--- src/rtl/instr_unescape_fetch_if.sv ---
// instr_unescape_fetch_if: byte-stream input and decoded-record output bundle
interface instr_unescape_fetch_if;
    logic [7:0]  in_byte;
    logic        in_valid;
    logic        in_last;
    logic        in_ready;
    logic        out_valid;
    logic        out_ready;
    logic [71:0] unescaped_instr;
    logic        is_2byte;
    logic        pfx_opsize;
    logic        pfx_addrsize;
    logic        pfx_lock;
    logic [1:0]  pfx_rep;
    logic [2:0]  pfx_seg;
    logic [3:0]  body_len;
    logic        err;
    modport master (
        output in_byte, in_valid, in_last, out_ready,
        input  in_ready, out_valid, unescaped_instr, is_2byte, pfx_opsize,
               pfx_addrsize, pfx_lock, pfx_rep, pfx_seg, body_len, err
    );
    modport slave (
        input  in_byte, in_valid, in_last, out_ready,
        output in_ready, out_valid, unescaped_instr, is_2byte, pfx_opsize,
               pfx_addrsize, pfx_lock, pfx_rep, pfx_seg, body_len, err
    );
endinterface

--- src/rtl/instr_unescape_fetch.sv ---
// instr_unescape_fetch: strips prefixes and 0x0F escape, packs body bytes into a held record
module instr_unescape_fetch (
    input logic                   clk,
    input logic                   rst_n,
    instr_unescape_fetch_if.slave bus
);
    typedef enum logic [1:0] {PREFIX, BODY, HOLD} state_e;
    typedef struct packed {
        logic [71:0] instr;
        logic        is2;
        logic        opsize;
        logic        addrsize;
        logic        lock;
        logic [1:0]  rep;
        logic [2:0]  seg;
        logic [3:0]  len;
        logic        err;
    } rec_t;
    state_e     state_q;
    rec_t       rec_q;
    logic [2:0] cnt_q;
    logic [7:0] b;
    logic [2:0] seg_c;
    logic       take, esc, pfx;
    always_comb begin
        b     = bus.in_byte;
        take  = bus.in_valid && bus.in_ready;
        seg_c = b == 8'h26 ? 3'd1 : b == 8'h2E ? 3'd2 : b == 8'h36 ? 3'd3 :
                b == 8'h3E ? 3'd4 : b == 8'h64 ? 3'd5 : b == 8'h65 ? 3'd6 : 3'd0;
        esc   = b == 8'h0F;
        pfx   = seg_c != 3'd0 || b == 8'h66 || b == 8'h67 || b == 8'hF0 ||
                b == 8'hF2 || b == 8'hF3;
    end
    assign bus.in_ready        = state_q != HOLD;
    assign bus.out_valid       = state_q == HOLD;
    assign bus.unescaped_instr = rec_q.instr;
    assign bus.is_2byte        = rec_q.is2;
    assign bus.pfx_opsize      = rec_q.opsize;
    assign bus.pfx_addrsize    = rec_q.addrsize;
    assign bus.pfx_lock        = rec_q.lock;
    assign bus.pfx_rep         = rec_q.rep;
    assign bus.pfx_seg         = rec_q.seg;
    assign bus.body_len        = rec_q.len;
    assign bus.err             = rec_q.err;
    always_ff @(posedge clk or negedge rst_n) begin
        if (!rst_n) begin
            state_q <= PREFIX;
            rec_q   <= '0;
            cnt_q   <= '0;
        end else if (state_q == HOLD) begin
            if (bus.out_ready) begin
                state_q <= PREFIX;
                rec_q   <= '0;
                cnt_q   <= '0;
            end
        end else if (take) begin
            if (state_q == PREFIX && pfx) begin
                if (cnt_q == 3'd4) rec_q.err <= 1'b1;
                else begin
                    cnt_q          <= cnt_q + 3'd1;
                    rec_q.opsize   <= rec_q.opsize   | (b == 8'h66);
                    rec_q.addrsize <= rec_q.addrsize | (b == 8'h67);
                    rec_q.lock     <= rec_q.lock     | (b == 8'hF0);
                    rec_q.rep      <= b == 8'hF2 ? 2'b10 : b == 8'hF3 ? 2'b11 : rec_q.rep;
                    rec_q.seg      <= seg_c != 3'd0 ? seg_c : rec_q.seg;
                end
            end else if (state_q == PREFIX && esc) begin
                rec_q.is2 <= 1'b1;
                state_q   <= BODY;
            end else if (rec_q.len == 4'd9) rec_q.err <= 1'b1;
            else begin
                rec_q.instr[{rec_q.len, 3'b000} +: 8] <= b;
                rec_q.len <= rec_q.len + 4'd1;
                state_q   <= BODY;
            end
            // completing on a prefix or escape leaves an empty body
            if (bus.in_last) begin
                state_q <= HOLD;
                if (state_q == PREFIX && (pfx || esc)) rec_q.err <= 1'b1;
            end
        end
    end
endmodule

--- src/flat_wrapper.sv ---
// flat-port wrapper written by rule: the top's interface ports become plain ports
module instr_unescape_fetch_flat 
  (clk, rst_n, bus_in_byte, bus_in_valid, bus_in_last, bus_out_ready, bus_in_ready, bus_out_valid, bus_unescaped_instr, bus_is_2byte, bus_pfx_opsize, bus_pfx_addrsize, bus_pfx_lock, bus_pfx_rep, bus_pfx_seg, bus_body_len, bus_err);
  instr_unescape_fetch_if bus_i ();
  input logic clk;
  input logic rst_n;
  input wire logic [$bits(bus_i.in_byte)-1:0] bus_in_byte;
  input wire logic [$bits(bus_i.in_valid)-1:0] bus_in_valid;
  input wire logic [$bits(bus_i.in_last)-1:0] bus_in_last;
  input wire logic [$bits(bus_i.out_ready)-1:0] bus_out_ready;
  output wire logic [$bits(bus_i.in_ready)-1:0] bus_in_ready;
  output wire logic [$bits(bus_i.out_valid)-1:0] bus_out_valid;
  output wire logic [$bits(bus_i.unescaped_instr)-1:0] bus_unescaped_instr;
  output wire logic [$bits(bus_i.is_2byte)-1:0] bus_is_2byte;
  output wire logic [$bits(bus_i.pfx_opsize)-1:0] bus_pfx_opsize;
  output wire logic [$bits(bus_i.pfx_addrsize)-1:0] bus_pfx_addrsize;
  output wire logic [$bits(bus_i.pfx_lock)-1:0] bus_pfx_lock;
  output wire logic [$bits(bus_i.pfx_rep)-1:0] bus_pfx_rep;
  output wire logic [$bits(bus_i.pfx_seg)-1:0] bus_pfx_seg;
  output wire logic [$bits(bus_i.body_len)-1:0] bus_body_len;
  output wire logic [$bits(bus_i.err)-1:0] bus_err;
  assign bus_i.in_byte = bus_in_byte;
  assign bus_i.in_valid = bus_in_valid;
  assign bus_i.in_last = bus_in_last;
  assign bus_i.out_ready = bus_out_ready;
  assign bus_in_ready = bus_i.in_ready;
  assign bus_out_valid = bus_i.out_valid;
  assign bus_unescaped_instr = bus_i.unescaped_instr;
  assign bus_is_2byte = bus_i.is_2byte;
  assign bus_pfx_opsize = bus_i.pfx_opsize;
  assign bus_pfx_addrsize = bus_i.pfx_addrsize;
  assign bus_pfx_lock = bus_i.pfx_lock;
  assign bus_pfx_rep = bus_i.pfx_rep;
  assign bus_pfx_seg = bus_i.pfx_seg;
  assign bus_body_len = bus_i.body_len;
  assign bus_err = bus_i.err;
  instr_unescape_fetch u_core (.clk(clk), .rst_n(rst_n), .bus(bus_i));
endmodule
--- config.mk ---
export PLATFORM = asap7
export DESIGN_NAME = instr_unescape_fetch_flat
export DESIGN_NICKNAME = d
export VERILOG_FILES = /design/src/rtl/instr_unescape_fetch_if.sv /design/src/rtl/instr_unescape_fetch.sv /design/src/flat_wrapper.sv
export SDC_FILE = /design/constraint.sdc
export NUM_CORES = 1
export LEC_CHECK = 0
export BUFFER_PORTS_ARGS = -buffer_cell BUFx2_ASAP7_75t_R
export CAP_MARGIN = 5
export CORE_MARGIN = 1
export CORE_UTILIZATION = 51
export CORNER = WC
export DETAILED_ROUTE_END_ITERATION = 10
export PLACE_DENSITY = 0.83
export SETUP_SLACK_MARGIN = 50.0
export SKIP_LAST_GASP = 1
export SLEW_MARGIN = 20
export SYNTH_ARGS = -nofsm -noshare
export SYNTH_HDL_FRONTEND = slang
export SYNTH_SLANG_ARGS = --single-unit
--- constraint.sdc ---
# times in ps, capacitances in fF
create_clock -name clk -period 460 [get_ports clk]
set_clock_uncertainty 5 [all_clocks]
set_input_delay 23 -clock clk [delete_from_list [all_inputs] [get_ports clk]]
set_output_delay 23 -clock clk [all_outputs]
set_load 0.5 [all_outputs]
Yosys cells after proc, flatten, opt, wreduce, memory -nomap -nowiden

Cells that the tools add are included.

Bits in registers: 91
Bits in latches: 0
Bits in writable memories: 0
ROM bits: 0
Input bits: 13
Output and inout bits: 88
Logic and storage cells: 105
Memories kept: 0

Add/subtract/negate cells: 3
$mul: 0
Divide/modulo/power cells: 0
Order comparisons: 0
Equality and inequality tests: 23
Shift operators: 2
Multiplexer cells: 39
Bitwise operators: 3
Reductions and logical operators: 24

Operator list:

| operator                                                               | number |
|---|---|
| 86-bit two-way mux                                                     | 3 |
| 72-bit two-way mux                                                     | 2 |
| 73-bit two-way mux                                                     | 1 |
| 72-bit bitwise mux                                                     | 1 |
| 8-bit by 9-bit variable shift with 72-bit output, first input constant | 1 |
| 8-bit by 9-bit variable part select with 72-bit output                 | 1 |
| 3-bit two-way mux                                                      | 12 |
| 8-bit by 6-bit == test with 1-bit output, second input constant        | 4 |
| 8-bit by 7-bit == test with 1-bit output, second input constant        | 4 |
| 8-bit == test, second input constant                                   | 3 |
| 2-bit two-way mux                                                      | 9 |
| 8-bit two-way mux                                                      | 2 |
| 5-bit AND reduction                                                    | 3 |
| 2-bit inequality test, second input constant                           | 6 |
| 4-bit AND reduction                                                    | 3 |
| 7-bit negation with 9-bit output                                       | 1 |
| 8-bit by 4-bit == test with 1-bit output, second input constant        | 1 |
| 4-bit two-way mux                                                      | 2 |
| 2-bit nonzero test                                                     | 4 |
| 1-bit logical OR                                                       | 6 |
| 1-bit two-way mux                                                      | 6 |
| 3-bit nonzero test                                                     | 2 |
| 5-bit two-way mux                                                      | 1 |
| 4-bit by 1-bit adder with 4-bit output, second input constant          | 1 |
| 10 further kinds                                                       | 15 |

Depth between registers and ports, before layout

Gate-level depths: netlist (run 1).

Depth after elaboration: 19
Mapped depth: 10
Gate-level depth less buffers: 7

Worst setup path after synthesis (run 1)

No wires, ideal clock.

Kind: reg2reg
Start: register u_core.rec_q (netlist bit u_core.bus.body_len[2])
End: register u_core.rec_q (netlist bit u_core.bus.unescaped_instr[40])
Setup time: 33.0 ps
Arrival time: 467.7 ps
Path slack: -45.7 ps
Stages on the path, launching flop included: 10
Cells stage by stage: DFFASRHQNx1 -> INVx1 -> OR4x1 -> AND3x1 -> OA21x2 -> AND3x2 -> BUFx6f -> AOI21x1 -> AO32x1 -> BUFx3

Longest elaborated chain between the ends: 8

Ends and longest elaborated chain:

| what                                                                                                                       | RTL line                   | source |
|---|---|---|
| from (decl)                                                                                                                | instr_unescape_fetch.sv:20 | `rec_t rec_q;` |
| 7-bit negation with 9-bit output                                                                                           | instr_unescape_fetch.sv:72 | `rec_q.instr[{rec_q.len, 3'b000} +: 8] <= b;` |
| 8-bit by 9-bit variable part select with 72-bit output or 8-bit by 9-bit variable shift with 72-bit output (tied branches) | instr_unescape_fetch.sv:72 |  |
| 72-bit bitwise mux                                                                                                         | instr_unescape_fetch.sv:72 |  |
| 72-bit two-way mux                                                                                                         | instr_unescape_fetch.sv:70 | `end else if (rec_q.len == 4'd9) rec_q.err <= 1'b1;` |
| 72-bit two-way mux                                                                                                         | instr_unescape_fetch.sv:67 | `end else if (state_q == PREFIX && esc) begin` |
| 73-bit two-way mux                                                                                                         | instr_unescape_fetch.sv:57 | `if (state_q == PREFIX && pfx) begin` |
| 86-bit two-way mux                                                                                                         | instr_unescape_fetch.sv:56 | `end else if (take) begin` |
| 86-bit two-way mux                                                                                                         | instr_unescape_fetch.sv:50 | `end else if (state_q == HOLD) begin` |

Several ways; a longest one is shown, not always the timed one. The select of a mux whose other input is x is not followed.
A chain may end at the register's enable or synchronous reset.

Final worst setup path (run 1)

Start: register u_core.state_q[1]
End: register u_core.rec_q (netlist bit u_core.bus.unescaped_instr[52])

Longest elaborated chain between the ends: 4

Ends and longest elaborated chain:

| what                                                                         | RTL line                                                                           | source |
|---|---|---|
| from (decl)                                                                  | instr_unescape_fetch.sv:19                                                         | `state_e state_q;` |
| from (signal assigned)                                                       | instr_unescape_fetch.sv:47                                                         | `state_q <= PREFIX;` |
| from (signal assigned)                                                       | instr_unescape_fetch.sv:52                                                         | `state_q <= PREFIX;` |
| from (signal assigned)                                                       | instr_unescape_fetch.sv:69                                                         | `state_q <= BODY;` |
| 2-bit logical NOT or 2-bit inequality test (tied branches)                   | instr_unescape_fetch.sv:57, instr_unescape_fetch.sv:67, instr_unescape_fetch.sv:34 |  |
| 1-bit logical AND (on tied branches)                                         | instr_unescape_fetch.sv:57, instr_unescape_fetch.sv:27, instr_unescape_fetch.sv:67 |  |
| 2-bit inequality test (no source line) or 2-bit nonzero test (tied branches) | n/a                                                                                |  |
| 5-bit AND reduction (no source line)                                         | n/a                                                                                |  |

Several ways; a longest one is shown, not always the timed one.

==> results.cfg, run 1 <==
[run_status]
outcome = completed

[finish]
n_antenna_cell = 0
regArea_um2 = 34.5
syn_to_final_growth_pct = 25.4
fillers = 579
utilization_pct = 65.5
drive_gt1_share_pct = 34.7
multi_input_area_um2 = 21.0
final_cell_mix = BUFx2, INVx1, DFFASRHQNx1, TIEHIx1, AO32x1
final_area_um2 = 81.9
mostFrequentLayoutCell = BUFx2
nNetsFinal = 666

[timing]
setup_viol = 0
period_minus_slack_ps = 454
drv_slew = 0
rsz0062_at_grt = yes
maxSlewHeadroom_pct = 59.3
fmax_mhz = 2200
setup_ws_ps = 5.90
worst_slew_pin_slew_ps = 130
finalHoldViolCount = 0
period_share_pct = 98.7

[clock_network]
cts_buffers = 9
cts_root_buf = BUFx4
cts_tree = done
cts_buffer_depth = 2
path_clk_slew_ps = 40
cts_sinks = 91
htreeDepth = 3
clkLatencyLatePin_ps = 97

[power]
power_density_mw_per_mm2 = 8520
ir_worst_vdd_mv = 4.43
p_total_uw = 698
power.leakage_uw = 0.813

[drt]
drc = 0
drt_iter0_drc = 175
wl_mm = 1.53
ant_nets = 0
routed_wire_length_per_instance_um = 2.06
drt-pass1-iter-count = 4
viasPerCell = 7.00
detailroute.via_count = 5182

[global_route]
grt_pass1_wl_mm = 2.41
track_usage_pct = 10.6
grt_pass1_vias = 4775
grt_max_degree = 61
gr-total-overflow = 0

[critical_path]
critPathMaxStageDelay_ps = 107
required_ps = 522
crit_arrival_ps = 516
path_max_fanout = 24
startpoint_type = register
crit_type = register to register
crit_slowest_cell = DFFASRHQNx1
cp_cell_sequence = AND2x2 -> AND5x1 -> NAND2x1 -> OA21x2 -> AND3x4 -> BUFx6f -> BUFx12f -> AO32x1
cp-end-kind = register

[floorplan]
core_area_um2 = 125
start_util_pct = 52.2
dieArea_um2 = 177
dieHeight_um = 13.3
ioPinCount = 101
die_w_um = 13.3
rows = 41

[place]
place_area_um2 = 77.1
gp_congestion = 0.583
post-place-ws_ps = -10.3
port-buffer-count = 100
dp_hpwl_mm = 1.12

[logic_synthesis]
ys_ff_latch = 91
yosysWarningCount = 1
netlist_instances = 455
syn_area_um2 = 65.3
synth_cell_types = 33
syn_area_per_cell_um2 = 0.143
yosysSeqAreaShare_pct = 52.8

[run]
max_cap_viol_count = 0

[hold_path]
hp-class = primary input to register
## critical path, delay by kind of cell (launching register included)
kind	cells	cell delay, ps
flip-flops	1	107
AO/OA/AOI/OAI	2	85
buffers and inverters	2	63
AND/OR/NAND/NOR	4	160
## cell usage after synthesis
library cell	n	share of area [%]
INVx1	99	6.6
OA21x2	6	0.94
XNOR2x1	1	0.27
TIEHIx1	1	0.067
BUFx3	10	1.3
DFFASRHQNx1	91	53
AOI211x1	1	0.27
OA211x2	2	0.36
BUFx2	61	6.8
OR5x1	5	0.89
OA33x2	1	0.22
OAI22x1	2	0.45
AOI221x1	1	0.31
OR4x1	2	0.31
AO22x1	15	3.0
OR3x1	6	0.80
AND5x1	2	0.36
NOR3x1	1	0.25
NOR2x1	8	1.1
AO21x1	10	1.3
AND3x1	11	1.5
BUFx4f	4	0.71
AND3x2	1	0.16
BUFx6f	2	0.45
OAI21x1	8	1.4
NAND3x1	1	0.25
NAND2x1	8	1.1
INVx2	1	0.089
AOI21x1	5	0.89
OR2x2	4	0.54
AND4x1	10	1.6
AND2x2	13	1.7
AO32x1	62	11
## cells by family after synthesis
family	Yosys count	synth area share, %
compound gates	113	20.3
xor+xnor	1	0.268
buf+inv	177	16.0
flops	91	52.8
other cells	1	0.0670
simple gates	72	10.5
## sequential cells by signal (all words and copies together) (netlist names), 2 cells and up
register and cells:
u_core.bus.pfx_seg 3, u_core.bus.body_len 4, u_core.state_q 2, u_core.bus.pfx_rep 2, u_core.bus.unescaped_instr 72, u_core.cnt_q 3
## cell type report
cell class / count / area share (%)
flip-flops and latches: 91 / 42.1
multi-input cells: 187 / 25.6
tie cells: 91 / 4.86
inverters: 100 / 5.41
clock buffers: 13 / 1.96
well taps: 82 / 2.92
repair buffers: 173 / 16.5
clock inverters: 3 / 0.623
## per-layer routing
layer	GRT usage, %	routed length, um
M2	24.1	465
M3	21.6	754
M4	3.00	237
M5	3.80	71
M6	0	0
M7	0	0
## path summary, 6_finish.rpt
check                           slack [ps]               startpoint  cells after the start                        endpoint
worst max-delay path                     6        u_core.state_q[1]                      8  u_core.bus.unescaped_instr[52]
worst min-delay path                     5             bus_in_valid                      4               u_core.state_q[0]
worst max register to register           6        u_core.state_q[1]                      8  u_core.bus.unescaped_instr[52]
worst min register to register          78  u_core.bus.pfx_addrsize                      1         u_core.bus.pfx_addrsize
max in group asynchronous              363                    rst_n                      5         u_core.bus.pfx_addrsize
min in group asynchronous               18                    rst_n                      5          u_core.bus.body_len[0]
## through the flow
step | TNS (ps) | instances | hold WS [ps]
floorplan | -2098 | 545 | -10.2
global placement | -29.9 | 700 | 55.4
detailed placement | -195 | 700 | 56.4
CTS | 0 | 737 | 3.06
global route | -1.50 | 740 | 0.557
finish | 0 | 740 | 5.31
## report_power, final
group | internal [uW] | switching (uW) | total (uW)
combinational | 153 | 176 | 330
clock | 53.9 | 62.4 | 116
sequential | 232 | 19.6 | 251
total | 439 | 258 | 698
## timing repair
| action | 4_1_cts | 5_1_grt |
|---|---|---|
| setup buffers | 3 | 3 |
| endpoints found under the setup margin | 89 | 91 |
| hold buffers | 17 | 0 |
| gates cloned | 1 | 0 |
| hold endpoints to repair | 84 | 0 |
| pin swaps | 7 | 5 |
(Power assumes the default switching activity.)
==> run 2: changes to the inputs <==
- PLACE_DENSITY: 0.83 -> unset
- PLACE_DENSITY_LB_ADDON: unset -> 0.08
==> run 2 against run 1 <==
  * Highest routed layer unchanged
  * Clock power fell by 9%
  * Cell count rose by 1.2%
  * Hold slack got worse by 0.99 ps
  * Sequential power barely moved
  * Sequential cell count did not move
  * Routed wire length fell by 2.2%
  * Critical endpoint is now u_core.bus.unescaped_instr[69]
  * Largest cell class unchanged
==> results.cfg, run 2 (same netlist as run 1, synthesis figures left out) <==
[run_status]
outcome = completed

[clock_network]
cts_buffer_depth = 2
cts_root_buf = BUFx4
path_clk_slew_ps = 39
cts_tree = done
htreeDepth = 3
clkLatencyLatePin_ps = 94
cts_buffers = 9
cts_sinks = 91

[timing]
maxSlewHeadroom_pct = 59.9
period_share_pct = 99.1
rsz0062_at_grt = yes
worst_slew_pin_slew_ps = 128
finalHoldViolCount = 0
drv_slew = 0
fmax_mhz = 2190
setup_viol = 0
holdWs_ps = 4.32
period_minus_slack_ps = 456
finalSetupTns_ps = 0
setup_ws_ps = 4.32

[finish]
final_area_um2 = 82.6
mostFrequentLayoutCell = BUFx2
final_cell_mix = BUFx2, INVx1, DFFASRHQNx1, TIEHIx1, AO32x1
final_cells = 749
n_antenna_cell = 0
fillers = 681
nNetsFinal = 675
syn_to_final_growth_pct = 26.5
regArea_um2 = 34.5
multi_input_area_um2 = 21.2
drive_gt1_share_pct = 35.7
largest_reg_flops = 72

[critical_path]
path_max_fanout = 11
rrSetupSlack_ps = 4
crit_type = register to register
critPathMaxStageDelay_ps = 107
crit_slowest_cell = DFFASRHQNx1
required_ps = 521
cp_cell_sequence = AND2x2 -> AND5x1 -> NAND2x1 -> OA21x2 -> AND3x4 -> AND3x2 -> AO22x1
cp-end-kind = register
crit_arrival_ps = 517
startpoint_type = register

[floorplan]
dieArea_um2 = 177
ioPinCount = 101
core_area_um2 = 125
die_w_um = 13.3
start_util_pct = 52.2
rows = 41
dieHeight_um = 13.3

[power]
power_density_mw_per_mm2 = 8410
ir_worst_vdd_mv = 4.43
power.leakage_uw = 0.833

[drt]
ant_nets = 0
drt_iter0_drc = 144
route.m3.wl_um = 709
drc = 0
wl_mm = 1.50
viasPerCell = 6.85
detailroute.via_count = 5132
drt-pass1-iter-count = 4
wl_m4_um = 193
drt-m2-wl_um = 534
routed_wire_length_per_instance_um = 2.00

[global_route]
grt_max_degree = 58
grt_pass1_vias = 4683
grt_pass1_wl_mm = 2.37
track_usage_pct = 10.4
gr-total-overflow = 0

[run]
max_cap_viol_count = 0

[place]
place_area_um2 = 77.2
gp_congestion = 0.567
dp_hpwl_mm = 1.08
post-place-ws_ps = -14.4
port-buffer-count = 100
dp.cells = 701

[hold_path]
hp-class = primary input to register
run 2: worst max-delay path: cells and delay by family, from the launching register on:
kind	cells	cell delay (ps)
AOI/OAI and AO/OA	2	84
and+or+nand+nor	5	231
DFF	1	107
run 2: what timing repair did:
action | CTS | global route
setup buffers | 9 | 2
gates cloned | 2 | 0
pin swaps | 15 | 8
hold endpoints to repair | 78 | 1
hold buffers | 18 | 1
endpoints found under the setup margin | 90 | 92
run 2: cell type report:
type | count | share of cell area (%)
Multi-Input combinational cell | 188 | 25.7
Inverter | 100 | 5.39
Tap cell | 82 | 2.90
Timing Repair Buffer | 181 | 17.3
Clock inverter | 5 | 0.512
Clock buffer | 11 | 1.57
Sequential cell | 91 | 41.8
Tie cell | 91 | 4.82
run 2: routing by layer:
| layer | part of all wire [%] | up-vias | GRT usage (%) |
|---|---|---|---|
| M1 | - | 1842 | - |
| M2 | 36 | 2822 | 24.6 |
| M3 | 47 | 406 | 19.8 |
| M4 | 13 | 62 | 3.36 |
| M5 | 3.8 | 0 | 3.71 |
| M6 | 0 | 0 | 0 |
| M7 | 0 | - | 0 |
run 2: path summary, 6_finish.rpt:
path / start / endpoint / depth (start not counted)
max: u_core.state_q[1] / u_core.bus.unescaped_instr[69] / 7
min: bus_in_byte[4] / u_core.bus.unescaped_instr[4] / 3
max reg2reg: u_core.state_q[1] / u_core.bus.unescaped_instr[69] / 7
min reg2reg: u_core.bus.pfx_seg[2] / u_core.bus.pfx_seg[2] / 1
max in group asynchronous: rst_n / u_core.cnt_q[2] / 5
min in group asynchronous: rst_n / u_core.bus.unescaped_instr[23] / 5
run 2: report_power, final:
group | switching, uW | total, uW | internal (uW)
Combinational | 175 | 337 | 161
Sequential | 19.5 | 251 | 232
Clock | 61.4 | 106 | 44.6
Total | 256 | 694 | 438
run 2: through the flow:
| stage | power [uW] | utilization, % |
|---|---|---|
| after CTS | 691 | 65.5 |
| after floorplan | 520 | - |
| after global placement | 564 | 61.8 |
| after global routing | 724 | 66.1 |
| final | 694 | 66.1 |
| after detailed placement | 568 | 61.8 |
==> run 3: changes to the inputs <==
==> constraint.sdc (replaced) <==
# times in ps, capacitances in fF
create_clock -name clk -period 460 [get_ports clk]
set_clock_uncertainty 5 [all_clocks]
set_input_delay 46 -clock clk [delete_from_list [all_inputs] [get_ports clk]]
set_output_delay 46 -clock clk [all_outputs]
set_load 0.5 [all_outputs]
==> run 3 against run 2 <==
  * Clock power about the same
  * Sequential power about the same
  * Die area unchanged
  * Largest cell class unchanged
  * Non-clock buffer count shrank 6
  * Routed wire length shrank 0.33%
==> results.cfg, run 3 (same netlist as run 1, synthesis figures left out) <==
[critical_path]
rr_endpoint = u_core.bus.unescaped_instr[41]
startpoint = u_core.bus.body_len[1]
path_max_fanout = 8
startpoint_type = register
endpoint = u_core.bus.unescaped_instr[41]
r2r_start = u_core.bus.body_len[1]
critPathMaxStageDelay_ps = 98
ff2ff_path_depth = 8
rrSetupSlack_ps = 3
cp_cell_sequence = INVx2 -> OR4x1 -> AND3x1 -> OA21x2 -> AND3x4 -> BUFx6f -> AOI21x1 -> AO32x1
crit_slowest_cell = DFFASRHQNx1
crit_type = register to register
cp-end-kind = register
required_ps = 522
crit_arrival_ps = 519

[finish]
utilization_pct = 65.5
syn_to_final_growth_pct = 25.3
final_area_um2 = 81.8
fillers = 697
regArea_um2 = 34.5
n_antenna_cell = 0
final_cell_mix = BUFx2, INVx1, DFFASRHQNx1, TIEHIx1, AO32x1
nNetsFinal = 668
mostFrequentLayoutCell = BUFx2
drive_gt1_share_pct = 35.1
largest_reg_flops = 72
multi_input_area_um2 = 21.5

[floorplan]
dieArea_um2 = 177
start_util_pct = 52.2
dieHeight_um = 13.3
ioPinCount = 101
core_area_um2 = 125
rows = 41
die_w_um = 13.3

[timing]
maxSlewHeadroom_pct = 59.9
drv_slew = 0
period_share_pct = 99.3
holdWs_ps = 4.58
period_minus_slack_ps = 457
rsz0062_at_grt = yes
setup_viol = 0
setup_ws_ps = 3.21
worst_slew_pin_slew_ps = 128
finalHoldViolCount = 0
fmax_mhz = 2190

[clock_network]
cts_buffer_depth = 2
clkLatencyLatePin_ps = 95
cts_tree = done
htreeDepth = 3
cts_root_buf = BUFx4
path_clk_slew_ps = 37
cts_buffers = 9
cts_sinks = 91

[power]
power.leakage_uw = 0.809
power_density_mw_per_mm2 = 8440
clock_power_share_pct = 15.4
internal_power_uw = 438
p_comb_share_pct = 48.2
power_frac_seq_pct = 36.4
swShare_pct = 36.4
ir_worst_vdd_mv = 5.73
power_switching_uw = 251

[drt]
routed_wire_length_per_instance_um = 2.01
drt_iter0_drc = 129
drc = 0
viasPerCell = 6.93
drt-pass1-iter-count = 4
detailroute.via_count = 5136
wl_mm = 1.49
ant_nets = 0

[place]
dp_hpwl_mm = 1.09
post-place-ws_ps = -26.2
gp_congestion = 0.547
place_area_um2 = 77.5
port-buffer-count = 100

[global_route]
gr-total-overflow = 0
m4_usage_pct = 2.64
grt_pass1_vias = 4633
track_usage_pct = 10.4
gr-usage-m2_pct = 24.3
grt_pass1_wl_mm = 2.34
use_m3_pct = 20.8
busiest_layer = M2
grt_max_degree = 34

[hold_path]
whs_path_depth = 3
hp-class = primary input to register

[run]
max_cap_viol_count = 0

[run_status]
outcome = completed
run 3: repair_timing:
action / in CTS / in global routing
endpoints found under the setup margin: 87 / 88
cloned: 1 / 0
setup buffers: 12 / 0
gates resized for setup: 18 / 2
pin swaps: 12 / 2
hold buffers: 7 / 1
endpoints found under the hold margin: 48 / 1
run 3: worst max-delay path: cells and delay by family, from the launching register on:
| kind | cells | cell delay [ps] |
|---|---|---|
| buf+inv | 2 | 49 |
| flops | 1 | 98 |
| compound gates | 3 | 129 |
| simple gates | 3 | 147 |
run 3: how the worst min path moves through the flow:
stage / startpoint / end
after floorplan: rst_n / u_core.bus.body_len[0]
after global placement: bus_in_last / u_core.state_q[0]
after detailed placement: u_core.bus.pfx_addrsize / u_core.bus.pfx_addrsize
after CTS: bus_in_last / u_core.state_q[1]
after global routing: bus_in_valid / u_core.state_q[0]
final: bus_in_valid / u_core.state_q[0]
run 3: area by class of cell:
class	instances	area share, %
Clock buffer	14	1.94
Clock inverter	1	0.107
Multi-Input combinational cell	187	26.2
Tap cell	82	2.92
Tie cell	91	4.87
Sequential cell	91	42.2
Timing Repair Buffer	175	16.3
Inverter	100	5.42
run 3: layer usage:
layer,vias up,routed length [um]
M3,420,742
M1,1825,-
M6,0,0
M7,-,0
M2,2815,524
M4,74,169
M5,2,54
run 3: stage by stage:
step / TNS (ps) / power, uW / cells
final: 0 / 690 / 741
after global routing: -67.3 / 718 / 741
after CTS: 0 / 690 / 740
after detailed placement: -1394 / 566 / 705
after global placement: -1153 / 562 / 705
after floorplan: -2167 / 520 / 545
run 3: power groups by stage:
stage	clock network, uW	logic (uW)	registers (uW)
after detailed placement	0	310	256
final	107	332	251
after global routing	113	351	254
after CTS	107	332	252
after floorplan	0	265	256
after global placement	0	306	256
